[config.mk]
export PLATFORM = ihp-sg13g2
export DESIGN_NAME = fifo_read_counter
export DESIGN_NICKNAME = d
export VERILOG_FILES = /design/src/rtl/fifo_read_counter_pkg.sv /design/src/rtl/fifo_read_counter_incr.sv /design/src/rtl/fifo_read_counter.sv
export SDC_FILE = /design/constraint.sdc
export NUM_CORES = 1
export LEC_CHECK = 0
export BUFFER_PORTS_ARGS = -buffer_cell sg13g2_buf_2
export CAP_MARGIN = 20
export CORE_AREA = 22 22 85 88
export CTS_CLUSTER_DIAMETER = 50
export DETAILED_ROUTE_END_ITERATION = 10
export DIE_AREA = 0 0 107 110
export PLACE_DENSITY_LB_ADDON = 0.25
export SLEW_MARGIN = 20
export SYNTH_ARGS = -nofsm -noshare
export SYNTH_HDL_FRONTEND = slang
export SYNTH_SLANG_ARGS = --single-unit
[constraint.sdc]
create_clock -name Clock -period 2.7 [get_ports Clock]
set_clock_uncertainty 0.05 [all_clocks]
set_input_delay 0.405 -clock Clock [delete_from_list [all_inputs] [get_ports Clock]]
set_output_delay 0.405 -clock Clock [all_outputs]
set_load 0.02 [all_outputs]
[src/rtl/fifo_read_counter_pkg.sv]
`default_nettype none
// ============================================================================
// Module      : fifo_read_counter_pkg
// Description : Shared widths and helpers for the FIFO read-side counter.
// Revision    : 1.0 - initial release
// ============================================================================
package fifo_read_counter_pkg;

  localparam int ADDR_WIDTH = 4;
  localparam int PTR_WIDTH  = ADDR_WIDTH + 1;
  localparam int FIFO_DEPTH = 2 ** ADDR_WIDTH;

  typedef logic [PTR_WIDTH-1:0]  ptr_t;
  typedef logic [ADDR_WIDTH-1:0] addr_t;

  // 5-bit 2:1 mux cell: returns b when sel is high, a otherwise.
  function automatic ptr_t mux2_5b(input ptr_t a, input ptr_t b, input logic sel);
    ptr_t y;
    y = sel ? b : a;
    return y;
  endfunction

endpackage
`default_nettype wire

[src/rtl/fifo_read_counter_incr.sv]
`default_nettype none
// ============================================================================
// Module      : ptr_incrementer_5b
// Description : Structural +1 on the read pointer built from a half-adder
//               chain; the carry out of the top bit is dropped so the result
//               wraps modulo 2**PTR_WIDTH.
// Revision    : 1.0 - initial release
// ============================================================================
module ptr_incrementer_5b
  import fifo_read_counter_pkg::*;
(
  input  logic [PTR_WIDTH-1:0] a,
  output logic [PTR_WIDTH-1:0] sum
);

  // carry[0] is the constant +1 injected at the LSB
  logic [PTR_WIDTH-1:0] carry;

  assign carry[0] = 1'b1;

  // Half-adder per bit; the last stage has no carry output
  for (genvar i = 0; i < PTR_WIDTH; i++) begin : g_half_add
    assign sum[i] = a[i] ^ carry[i];
    if (i < PTR_WIDTH - 1) begin : g_carry
      assign carry[i+1] = a[i] & carry[i];
    end
  end

endmodule
`default_nettype wire

[src/rtl/fifo_read_counter.sv]
`default_nettype none
// ============================================================================
// Module      : fifo_read_counter
// Description : Read-side pointer of the 16-entry FIFO. Advances the read
//               pointer on accepted reads, derives Empty/Count against the
//               write pointer, and produces ReadValid and Underflow strobes.
// Revision    : 1.0 - initial release
// ============================================================================
module fifo_read_counter
  import fifo_read_counter_pkg::*;
(
  input  logic                  Clock,
  input  logic                  Reset,
  input  logic                  ReadEnable,
  input  logic                  Flush,
  input  logic [PTR_WIDTH-1:0]  WritePointer,
  output logic [PTR_WIDTH-1:0]  ReadPointer,
  output logic [ADDR_WIDTH-1:0] ReadAddress,
  output logic                  Empty,
  output logic [PTR_WIDTH-1:0]  Count,
  output logic                  ReadValid,
  output logic                  Underflow
);

  logic [PTR_WIDTH-1:0] read_ptr;
  logic [PTR_WIDTH-1:0] ptr_plus_one;
  logic [PTR_WIDTH-1:0] ptr_after_read;
  logic [PTR_WIDTH-1:0] ptr_next;
  logic                 accepted;
  logic                 rejected;
  logic                 read_valid;
  logic                 underflow;

  ptr_incrementer_5b u_incr (
    .a   (read_ptr),
    .sum (ptr_plus_one)
  );

  // Empty is judged against the current write pointer, so a write landing in
  // the same cycle only makes the read succeed on the following cycle.
  always_comb begin
    Empty          = (read_ptr == WritePointer);
    Count          = WritePointer - read_ptr;
    accepted       = ReadEnable & ~Empty;
    rejected       = ReadEnable & Empty;
    ptr_after_read = mux2_5b(read_ptr, ptr_plus_one, accepted);
    ptr_next       = mux2_5b(ptr_after_read, WritePointer, Flush);
  end

  // Pointer and strobe registers: Reset > Flush > accepted read > hold
  always_ff @(posedge Clock) begin
    if (Reset) begin
      read_ptr   <= '0;
      read_valid <= 1'b0;
      underflow  <= 1'b0;
    end else begin
      read_ptr   <= ptr_next;
      read_valid <= accepted & ~Flush;
      underflow  <= rejected & ~Flush;
    end
  end

  assign ReadPointer = read_ptr;
  assign ReadAddress = read_ptr[ADDR_WIDTH-1:0];
  assign ReadValid   = read_valid;
  assign Underflow   = underflow;

endmodule
`default_nettype wire

Yosys cells after proc, flatten, opt, wreduce, memory -nomap -nowiden. Cells that the tools add are included.

Flip-flop bits (word level): 7. Latch bits: 0. RAM bits: 0. Memory bits (read-only): 0. Input port bits: 9. Output and inout bits: 17. Word-level logic and storage cells: 22. Memories: 0.

$add $sub $neg: 1. Multipliers: 0. Divide/modulo/power cells: 0. Magnitude comparators: 0. Equal/unequal tests: 1. Shifts and indexed selects: 0. Multiplexer cells: 2. Bitwise logic cells: 14. Reductions and logical operators: 1.

Operators by type and width (number): two-way mux 5 bit (2); AND 1 bit (7); == test 5 bit (1); subtractor 5 bit (1); bitwise XOR 1 bit (4); NOT 1 bit (3); nonzero test 2 bit (1).

Logic depth before layout (Yosys ltp). Gate-level depths: netlist of run 1.

Depth after elaboration: 6. Gate-level depth with buffers: 5.

Cells and area by module. A second synthesis of run 1 with hierarchy kept.

Cell total of the unflattened synthesis: 97. Area, all modules: 1271.7 um^2.

By module, submodules not included: fifo_read_counter (times used 1, cells an instance 89, area each 1181.0 um^2); ptr_incrementer_5b (times used 1, cells an instance 8, area each 90.7 um^2).

Worst setup path after synthesis of run 1. OpenSTA, ideal clock, no wires.

Path kind: input port to output port. Start: input WritePointer[0]. End: output Count[4]. Arrival time: 1.017 ns. Required time: 2.245 ns. Slack: 1.228 ns. Stages on the path: 5. Cells stage by stage: nor2b_1 a21oi_1 nand3b_1 nand4_1 xnor2_1.

Longest elaborated chain between the ends: 1.

Ends and longest elaborated chain: from (decl) (RTL line fifo_read_counter.sv:16) `input logic [PTR_WIDTH-1:0] WritePointer,`; subtractor 5 bit (RTL line fifo_read_counter.sv:43) `Count = WritePointer - read_ptr;`; to (decl) (RTL line fifo_read_counter.sv:20) `output logic [PTR_WIDTH-1:0] Count,`.

Every way passes these cells.

Worst setup path after layout of run 1. Ends and elaborated chain as after synthesis.

==> results of run 1 <==
[cells by family after synthesis]
logic type / after synthesis / share of synthesized area, %
AND/OR/NAND/NOR: 27 / 25.66
other: 1 / 0.7030
buffers and inverters: 9 / 5.624
flip-flops: 7 / 33.22
XOR/XNOR: 13 / 18.28
AO/OA/AOI/OAI: 18 / 16.52
[how the worst max path moves through the flow]
stage	start	endpoint	slack, ns	depth (start not counted)
2_1_floorplan	WritePointer[0]	Count[4]	1.23	5
3_3_place_gp	WritePointer[0]	Count[4]	1.0	7
3_5_place_dp	WritePointer[0]	Count[4]	1.02	7
4_1_cts	ReadPointer[0]	Count[4]	1.01	6
5_1_grt	ReadPointer[3]	Empty	0.93	4
6_report	WritePointer[0]	Count[4]	1.01	7
[cell usage in the layout, fill, tap and decap left out]
master    Yosys  final
xnor2_1       9      9
buf_2         0     28
o21ai_1       5      5
inv_2         1      1
dfrbpq_1      7      7
nand2b_1      3      3
nor4_2        1      1
nor2b_1       5      5
xor2_1        4      4
inv_1         4      5
tiehi         1      7
nor2_1        2      2
and2_1        4      4
nand4_1       2      2
nor3_1        1      1
nand2_1       4      4
nand3b_1      2      2
a22oi_1       1      1
a221oi_1      1      1
nand3_1       2      2
a21oi_1      11     11
buf_1         4      2
nor3_2        1      1
[flip-flops by register name (all words and copies together), names as in the netlist]
name,flops
ReadPointer,5
ReadValid,1
Underflow,1
[metrics by stage]
stage	power [mW]	hold slack (ns)	cells	setup WS, ns
4_1_cts	0.2850	0.3230	108	1.008
2_1_floorplan	0.2013	0.3636	81	1.228
6_report	0.2809	0.3266	108	1.014
5_1_grt	0.2951	0.3241	108	0.9260
3_5_place_dp	0.2338	0.3522	104	1.017
3_3_place_gp	0.2333	0.3497	104	0.9984
[report_power, final]
part           switching (mW)  internal, mW  total [mW]
combinational          0.0470        0.0329      0.0800
clock                  0.0272        0.0231      0.0505
sequential            0.00404         0.146       0.150
[layout make-up]
| class | instances | area (um2) | area share, % |
|---|---|---|---|
| Inverter | 5 | 29.03 | 2.198 |
| Tie cell | 7 | 50.80 | 3.846 |
| Clock inverter | 1 | 5.443 | 0.4121 |
| Sequential cell | 7 | 342.9 | 25.96 |
| Timing Repair Buffer | 27 | 241.3 | 18.27 |
| Clock buffer | 3 | 27.22 | 2.060 |
| Multi-Input combinational cell | 58 | 624.2 | 47.25 |
[layer usage]
| layer | track usage [%] | vias to the layer above | share of wire (%) |
|---|---|---|---|
| Metal5 | 0 | - | 0 |
| Metal4 | 0 | 0 | 0.50 |
| Metal3 | 4.904 | 4 | 45 |
| Metal2 | 7.475 | 232 | 55 |
| Metal1 | - | 315 | - |
==> out/qor.yml, run 1 <==
outcome:
  status: "finished clean"
cells_and_area:
  diodes: 0
  layout.nets: 118
  fin_area_mm2: 0.001321
  area_delta_synth_final_pct: 27.94
  n_fill_cell: 280
  fin_util_pct: 32.69
  drive_gt1_share_pct: 28.70
floorplan:
  taps: 0
  coreArea_mm2: 0.004041
  start_util_pct: 25.55
  die_h_um: 110
  dieArea_mm2: 0.01177
  dieWidth_um: 107
  rows: 17
  ioPinCount: 26
worst_setup_path:
  max_stage_delay_ns: 0.18
  path_cells: "buf_2, nor2b_1, a21oi_1, nand3b_1, nand4_1, xnor2_1, buf_2"
  critical_path.most_common_cell: "buf_2"
  required_ns: 2.25
  r2r-end: "ReadPointer[3]"
  reg2reg_depth: 5
  crit_buf_inv: 2
  timing.rr.start: "ReadPointer[3]"
  crit_family: "simple AND/OR/NAND/NOR gates"
  critPathKind: "in -> out"
  cp-end-kind: "output port"
  critical_path_arrival_ns: 1.23
  critical-path-slowest-cell: "a21oi_1"
  reg2reg_slack_ns: 1.48
  start_kind: "input port"
  path_max_fanout: 5
global_routing:
  grt_pass1_vias: 574
  antenna_found_initial: 0
  grt_remaining_overflow: 0
  grtUsageTotal_pct: 3.028
  grt_max_degree: 9
  grt_pass1_wl_um: 3801
timing:
  finalMaxSlewViolations: 0
  fin_crit_ns: 1.686
  fin_tns_setup_ns: 0
  slew_headroom_pct: 89.30
  tightest_slew_ns: 0.2683
  max_freq_mhz: 593.2
  setup_viol: 0
  hold_viol_final: 0
  rsz0062_at_grt: "false"
  fin_crit_sh_pct: 62.44
  fanout_violations: 0
worst_hold_path:
  min_from: "Reset"
  min_path_cells: 2
  min_to: "ReadPointer[1]"
  min_path_type: "in -> reg"
logic_synthesis:
  synth.most_common_cell: "a21oi_1"
  syn_inst: 75
  yosysUniqueCellTypes: 22
  post-synth-top-area-cell: "dfrbpq_1"
  syn_area_mm2: 0.001032
  ys_seq_area_share_pct: 33.22
  synth_top_area_share_pct: 33.22
  ys_ff_latch: 7
  yosysWarnings: 1
  synth_area_per_cell_um2: 13.77
  synth_top_flop_cell: "dfrbpq_1"
  synth_common_cells: "11 x a21oi_1, 9 x xnor2_1, 7 x dfrbpq_1, 5 x nor2b_1, 5 x o21ai_1"
  synth_area_leaders: "dfrbpq_1 33%, xnor2_1 13%, a21oi_1 9.7%"
placement:
  place.gp.congestion: 0.4730
  io_buffers: 25
  post_dp_cell_area_mm2: 0.001288
  dp_hpwl_um: 2019
route:
  routed_wl_um: 2420
  drt_iter0_drc: 20
  post_drt_wl_per_cell_um: 22.41
  routed-via-count: 551
  drc_errors: 0
  dr.pass1.iters: 2
  ant_nets: 0
  metal3WireLength_um: 1080
  wl_metal4_um: 12
  wl_metal2_um: 1327
  via_per_inst: 5.102
clock_tree:
  numCtsBuffers: 3
  root_buffer: "buf_2"
  cts_resized: 0
  cts_tree: "built"
  postCtsSetupBuffers: 0
  clkSinkCount: 7
  clkLatencyLatePin_ns: 0.16
  holdBufCountCts: 0
  clk_pin_slew_ns: 0.05
  clk_path_buf_depth: 2
  htreeDepth: 1
power_and_ir_drop:
  leakage_nw: 173.6
  ir_worst_vdd_v: 0.0007307
  power_density_mw_per_mm2: 212.6
run:
  cap_violations: 0
Power figures use the tool's default switching activity.
==> run 2, diff against run 1 <==
- clock period: 2.7 -> 1.45 ns (I/O delays scaled with it)
==> run 2 against run 1 <==
Global-route usage decreased by 0.12 points. Design area increased by 3.2%. Combinational power increased by 95%. Non-clock buffer count increased by 4. Sequential power increased by 86%. Critical path depth decreased by 3. Count of clock-buffer cells in the layout unchanged. Flip-flop and latch count unchanged.
==> out/qor.yml, run 2 (synthesis results as in run 1) <==
clock_tree:
  htreeDepth: 1  # unchanged
  numCtsBuffers: 3  # unchanged
  clkLatencyLatePin_ns: 0.16  # about the same
  cts_tree: "built"
  root_buffer: "buf_2"
  clk_path_buf_depth: 2  # unchanged
  clk_pin_slew_ns: 0.05  # about the same
  clkSinkCount: 7  # unchanged
worst_hold_path:
  min_path_cells: 2  # unchanged
  min_path_type: "in -> reg"
  min_from: "Reset"
  min_to: "ReadPointer[1]"
worst_setup_path:
  path_max_fanout: 6  # +1
  reg2reg_depth: 5  # unchanged
  cp-end-kind: "output port"
  start_kind: "flop"
  r2r-end: "ReadPointer[2]"
  timing.rr.start: "ReadPointer[4]"
  critical_path_arrival_ns: 1.10  # -0.13 ns
  reg2reg_slack_ns: 0.28  # -1.20 ns
  crit_buf_inv: 1  # -1
  max_stage_delay_ns: 0.29  # +0.11 ns
  crit_family: "simple AND/OR/NAND/NOR gates"
  critPathKind: "reg -> out"
  required_ns: 1.18  # -1.07 ns
  critical-path-slowest-cell: "nor4_2"
  path_cells: "xor2_1, nor4_2, and2_1, buf_2"
cells_and_area:
  regArea_um2: 344.7  # +0.53%
  largest_register_ffs: 5  # unchanged
  drive_gt1_share_pct: 31.25  # +2.5 points
  fin_area_mm2: 0.001363  # +3.2%
  final_common_cell: "buf_2"
  layoutNonFillerInstCount: 112  # +3.7%
  diodes: 0  # unchanged
  n_fill_cell: 280  # unchanged
  final_cell_mix: "29 x buf_2, 10 x a21oi_1, 9 x xnor2_1"
  layout.nets: 122  # +3.4%
  area_delta_synth_final_pct: 31.99
  multi_input_area_um2: 633.2  # +1.5%
  fin_util_pct: 33.72  # +1.0 points
timing:
  hold_viol_final: 0  # unchanged
  max_freq_mhz: 731.8
  fin_crit_ns: 1.366
  fin_tns_setup_ns: 0  # unchanged
  fanout_violations: 0  # unchanged
  slew_headroom_pct: 89.11  # -0.19 points
  rsz0062_at_grt: "false"
  whs_ns: 0.1434  # -0.1832 ns
  fin_ws_ns: 0.08355  # -0.9306 ns
  finalMaxSlewViolations: 0  # unchanged
  tightest_slew_ns: 0.2731  # +0.004796 ns
  fin_crit_sh_pct: 94.24
  setup_viol: 0  # unchanged
placement:
  io_buffers: 25  # unchanged
  dp.cells: 105  # +0.96%
  post_dp_cell_area_mm2: 0.001295  # +0.56%
  preCtsSetupSlack_ns: 0.1226  # -0.8945 ns
  place.gp.congestion: 0.4736  # +0.13%
  dp_hpwl_um: 2045  # +1.3%
route:
  post_drt_wl_per_cell_um: 21.75  # -2.9%
  via_per_inst: 5.152  # +0.98%
  wl_metal4_um: 8  # -33%
  drt_iter0_drc: 17  # -15%
  drc_errors: 0  # unchanged
  ant_nets: 0  # unchanged
  wl_metal2_um: 1376  # +3.7%
  dr.pass1.iters: 4  # +2
  routed-via-count: 577  # +4.7%
  metal3WireLength_um: 1050  # -2.8%
  routed_wl_um: 2436  # +0.66%
global_routing:
  grt_pass1_wl_um: 3592  # -5.5%
  grt_max_degree: 9  # unchanged
  grt_remaining_overflow: 0  # unchanged
  grtUsageTotal_pct: 2.911  # -0.12 points
  grt_pass1_vias: 567  # -1.2%
  antenna_found_initial: 0  # unchanged
power_and_ir_drop:
  power_density_mw_per_mm2: 388.4  # +83%
  leakage_nw: 172.0  # -0.91%
  power_mw: 0.5293  # +88%
  ir_worst_vdd_v: 0.003425  # +370%
run:
  cap_violations: 0  # unchanged
floorplan:
  die_h_um: 110  # unchanged
  dieWidth_um: 107  # unchanged
  rows: 17  # unchanged
  ioPinCount: 26  # unchanged
  taps: 0  # unchanged
  coreArea_mm2: 0.004041  # unchanged
  start_util_pct: 25.55  # unchanged
  dieArea_mm2: 0.01177  # unchanged
outcome:
  status: "finished clean"
[run 2: per-layer routing]
metal	vias to the layer above	track usage, %	share of wire [%]
Metal1	322	-	-
Metal2	247	7.190	56
Metal3	8	4.713	43
Metal4	0	0	0.33
Metal5	-	0	0
[run 2: worst reg2reg max path, delay by kind of cell, from the launching register on]
| family | cells | stage delay, ns |
|---|---|---|
| XOR/XNOR | 2 | 0.24 |
| AND/OR/NAND/NOR | 1 | 0.29 |
| AO/OA/AOI/OAI | 2 | 0.23 |
| flip-flops | 1 | 0.23 |
[run 2: final cells by class]
| type | instances | area share (%) |
|---|---|---|
| clock inverters | 1 | 0.3995 |
| tie cells | 7 | 3.728 |
| repair buffers | 31 | 19.97 |
| flip-flops and latches | 7 | 25.30 |
| inverters | 5 | 2.130 |
| clock buffers | 3 | 1.997 |
| multi-input cells | 58 | 46.47 |
[run 2: what timing repair did]
action                                  CTS  global route
hold buffers                              0             0
pin swaps                                 0             2
endpoints found under the setup margin    1             1
gates resized for setup                   2             2
setup buffers                             0             3
[run 2: worst max-delay path by stage]
| stage | startpoint | endpoint | slack (ns) | depth (start not counted) |
|---|---|---|---|---|
| global route | ReadPointer[4] | Empty | 0.01 | 4 |
| finish | ReadPointer[4] | Empty | 0.08 | 4 |
| global placement | ReadPointer[0] | Count[4] | 0.12 | 6 |
| floorplan | ReadPointer[0] | Count[4] | 0.22 | 5 |
| detailed placement | ReadPointer[0] | Count[4] | 0.12 | 6 |
| CTS | ReadPointer[0] | Count[4] | 0.03 | 6 |
[run 2: where the power goes]
group / switching (mW) / internal [mW] / total [mW]
Clock: 0.0505 / 0.0431 / 0.0937
Combinational: 0.0909 / 0.0652 / 0.156
Sequential: 0.00609 / 0.273 / 0.279
==> run 3, diff against run 2 <==
- CTS_BUF_LIST: unset -> sg13g2_buf_4
- SKIP_CTS_REPAIR_TIMING: unset -> 1
- TNS_END_PERCENT: unset -> 5
==> run 3 against run 2 <==
Sequential power hardly changed. Total power is 6.7% higher. Flip-flop and latch count stayed put. Non-clock buffer count is 3 lower. Cell count is 2.7% lower. Utilization is 0.13 points lower. Clock power is 40% higher. Combinational power hardly changed. Worst setup slack worse by 0.0015 ns. Register-to-register slack hardly changed. Routed wire length is 1.1% lower. Critical endpoint unchanged.
==> out/qor.yml, run 3 (synthesis results as in run 1) <==
outcome:
  status: "finished clean"
clock_tree:
  clk_pin_slew_ns: 0.04  # about the same
  cts_tree: "built"
  htreeDepth: 1  # unchanged
  clkLatencyLatePin_ns: 0.17  # about the same
  numCtsBuffers: 3  # unchanged
  clkSinkCount: 7  # unchanged
  root_buffer: "buf_4"
  clk_path_buf_depth: 2  # unchanged
floorplan:
  start_util_pct: 25.55  # unchanged
  rows: 17  # unchanged
  ioPinCount: 26  # unchanged
  dieArea_mm2: 0.01177  # unchanged
  die_h_um: 110  # unchanged
  coreArea_mm2: 0.004041  # unchanged
  taps: 0  # unchanged
  dieWidth_um: 107  # unchanged
worst_setup_path:
  critical-path-slowest-cell: "nor4_2"
  path_max_fanout: 6  # unchanged
  critical_path_arrival_ns: 1.10  # about the same
  crit_family: "simple AND/OR/NAND/NOR gates"
  timing.rr.start: "ReadPointer[4]"
  cp-end-kind: "output port"
  crit_buf_inv: 1  # unchanged
  required_ns: 1.18  # about the same
  path_cells: "xor2_1, nor4_2, and2_1, buf_2"
  crit_start: "ReadPointer[4]"
  critPathKind: "reg -> out"
  start_kind: "flop"
  max_stage_delay_ns: 0.29  # about the same
route:
  ant_nets: 0  # unchanged
  wl_metal4_um: 10  # +25%
  wl_metal2_um: 1343  # -2.4%
  post_drt_wl_per_cell_um: 22.09  # +1.6%
  drc_errors: 0  # unchanged
  metal3WireLength_um: 1054  # +0.38%
  routed-via-count: 564  # -2.3%
  routed_wl_um: 2408  # -1.1%
  dr.pass1.iters: 4  # unchanged
  via_per_inst: 5.174  # +0.44%
  drt_iter0_drc: 14  # -3
power_and_ir_drop:
  seqPwrFrac_pct: 49.7  # -3.1 points
  power_density_mw_per_mm2: 416.0  # +7.1%
  leakage_nw: 173.0  # +0.54%
  clock_power_share_pct: 23.2  # +5.5 points
  p_int_mw: 0.4154  # +8.9%
  switching_share_pct: 26.38  # -1.5 points
  p_sw_mw: 0.1489  # +0.94%
  power.share.combinational_pct: 27.2  # -2.3 points
  ir_worst_vdd_v: 0.003792  # +11%
global_routing:
  grtUsageTotal_pct: 2.911  # unchanged
  grt_max_degree: 9  # unchanged
  antenna_found_initial: 0  # unchanged
  grt_pass1_wl_um: 3578  # -0.39%
  grt_pass1_vias: 568  # +0.18%
  grt_remaining_overflow: 0  # unchanged
cells_and_area:
  final_cell_mix: "26 x buf_2, 10 x a21oi_1, 9 x xnor2_1"
  n_fill_cell: 277  # -1.1%
  regArea_um2: 344.7  # unchanged
  area_delta_synth_final_pct: 31.46
  layout.nets: 119  # -2.5%
  final_common_cell: "buf_2"
  fin_area_mm2: 0.001357  # -0.40%
  multi_input_area_um2: 633.2  # unchanged
  drive_gt1_share_pct: 32.11  # +0.86 points
  fin_util_pct: 33.59  # -0.13 points
  largest_register_ffs: 5  # unchanged
  diodes: 0  # unchanged
timing:
  max_freq_mhz: 731.0  # -0.11%
  fin_crit_sh_pct: 94.34  # +0.11 points
  finalMaxSlewViolations: 0  # unchanged
  setup_viol: 0  # unchanged
  fin_crit_ns: 1.368  # +0.001544 ns
  fin_tns_setup_ns: 0  # unchanged
  hold_viol_final: 0  # unchanged
  fanout_violations: 0  # unchanged
  tightest_slew_ns: 0.2742  # +0.001058 ns
  slew_headroom_pct: 89.07  # about the same
  rsz0062_at_grt: "false"
worst_hold_path:
  min_from: "Reset"
  min_path_type: "in -> reg"
run:
  cap_violations: 0  # unchanged
placement:
  io_buffers: 25  # unchanged
  place.gp.congestion: 0.4736  # unchanged
  post_dp_cell_area_mm2: 0.001295  # unchanged
  dp_hpwl_um: 2045  # unchanged
==> run 3: changes by cell type in the layout (fill, tap and decap cells not counted), sizes merged <==
cell / previous run / this run
buf: 34 / 31
==> run 3: per-layer routing <==
layer	GRT usage (%)	vias to the layer above	part of all wire [%]
Metal5	0	-	0
Metal3	4.745	4	44
Metal2	7.149	244	56
Metal4	0	0	0.42
Metal1	-	316	-
==> run 3: power groups by stage <==
stage,logic (mW),registers (mW),clock network [mW]
4_1_cts,0.154,0.280,0.133
3_3_place_gp,0.152,0.282,0
2_1_floorplan,0.0827,0.292,0
5_1_grt,0.167,0.281,0.140
6_report,0.153,0.280,0.131
3_5_place_dp,0.154,0.282,0
==> run 3: cell type report <==
class	instances	area share (%)
Timing Repair Buffer	28	18.45
Clock buffer	3	3.209
Multi-Input combinational cell	58	46.66
Inverter	5	2.139
Clock inverter	1	0.4011
Sequential cell	7	25.40
Tie cell	7	3.743
==> run 3: worst paths after layout <==
| path | endpoint | slack [ns] | cells past startpoint |
|---|---|---|---|
| max reg2reg | ReadPointer[2] | 0.28 | 5 |
| max | Empty | 0.08 | 4 |
| min reg2reg | ReadPointer[0] | 0.33 | 2 |
| min | ReadPointer[1] | 0.14 | 2 |
==> run 3: through the flow <==
| stage | instances | hold WS (ns) | power [mW] | setup slack (ns) |
|---|---|---|---|---|
| final | 109 | 0.1394 | 0.5646 | 0.08201 |
| after global routing | 109 | 0.1442 | 0.5881 | 0.0009713 |
| after CTS | 109 | 0.1378 | 0.5667 | -0.06799 |
| after detailed placement | 105 | 0.3142 | 0.4361 | 0.1226 |
| after global placement | 105 | 0.3128 | 0.4347 | 0.1156 |
| after floorplan | 81 | 0.2202 | 0.3748 | 0.2210 |
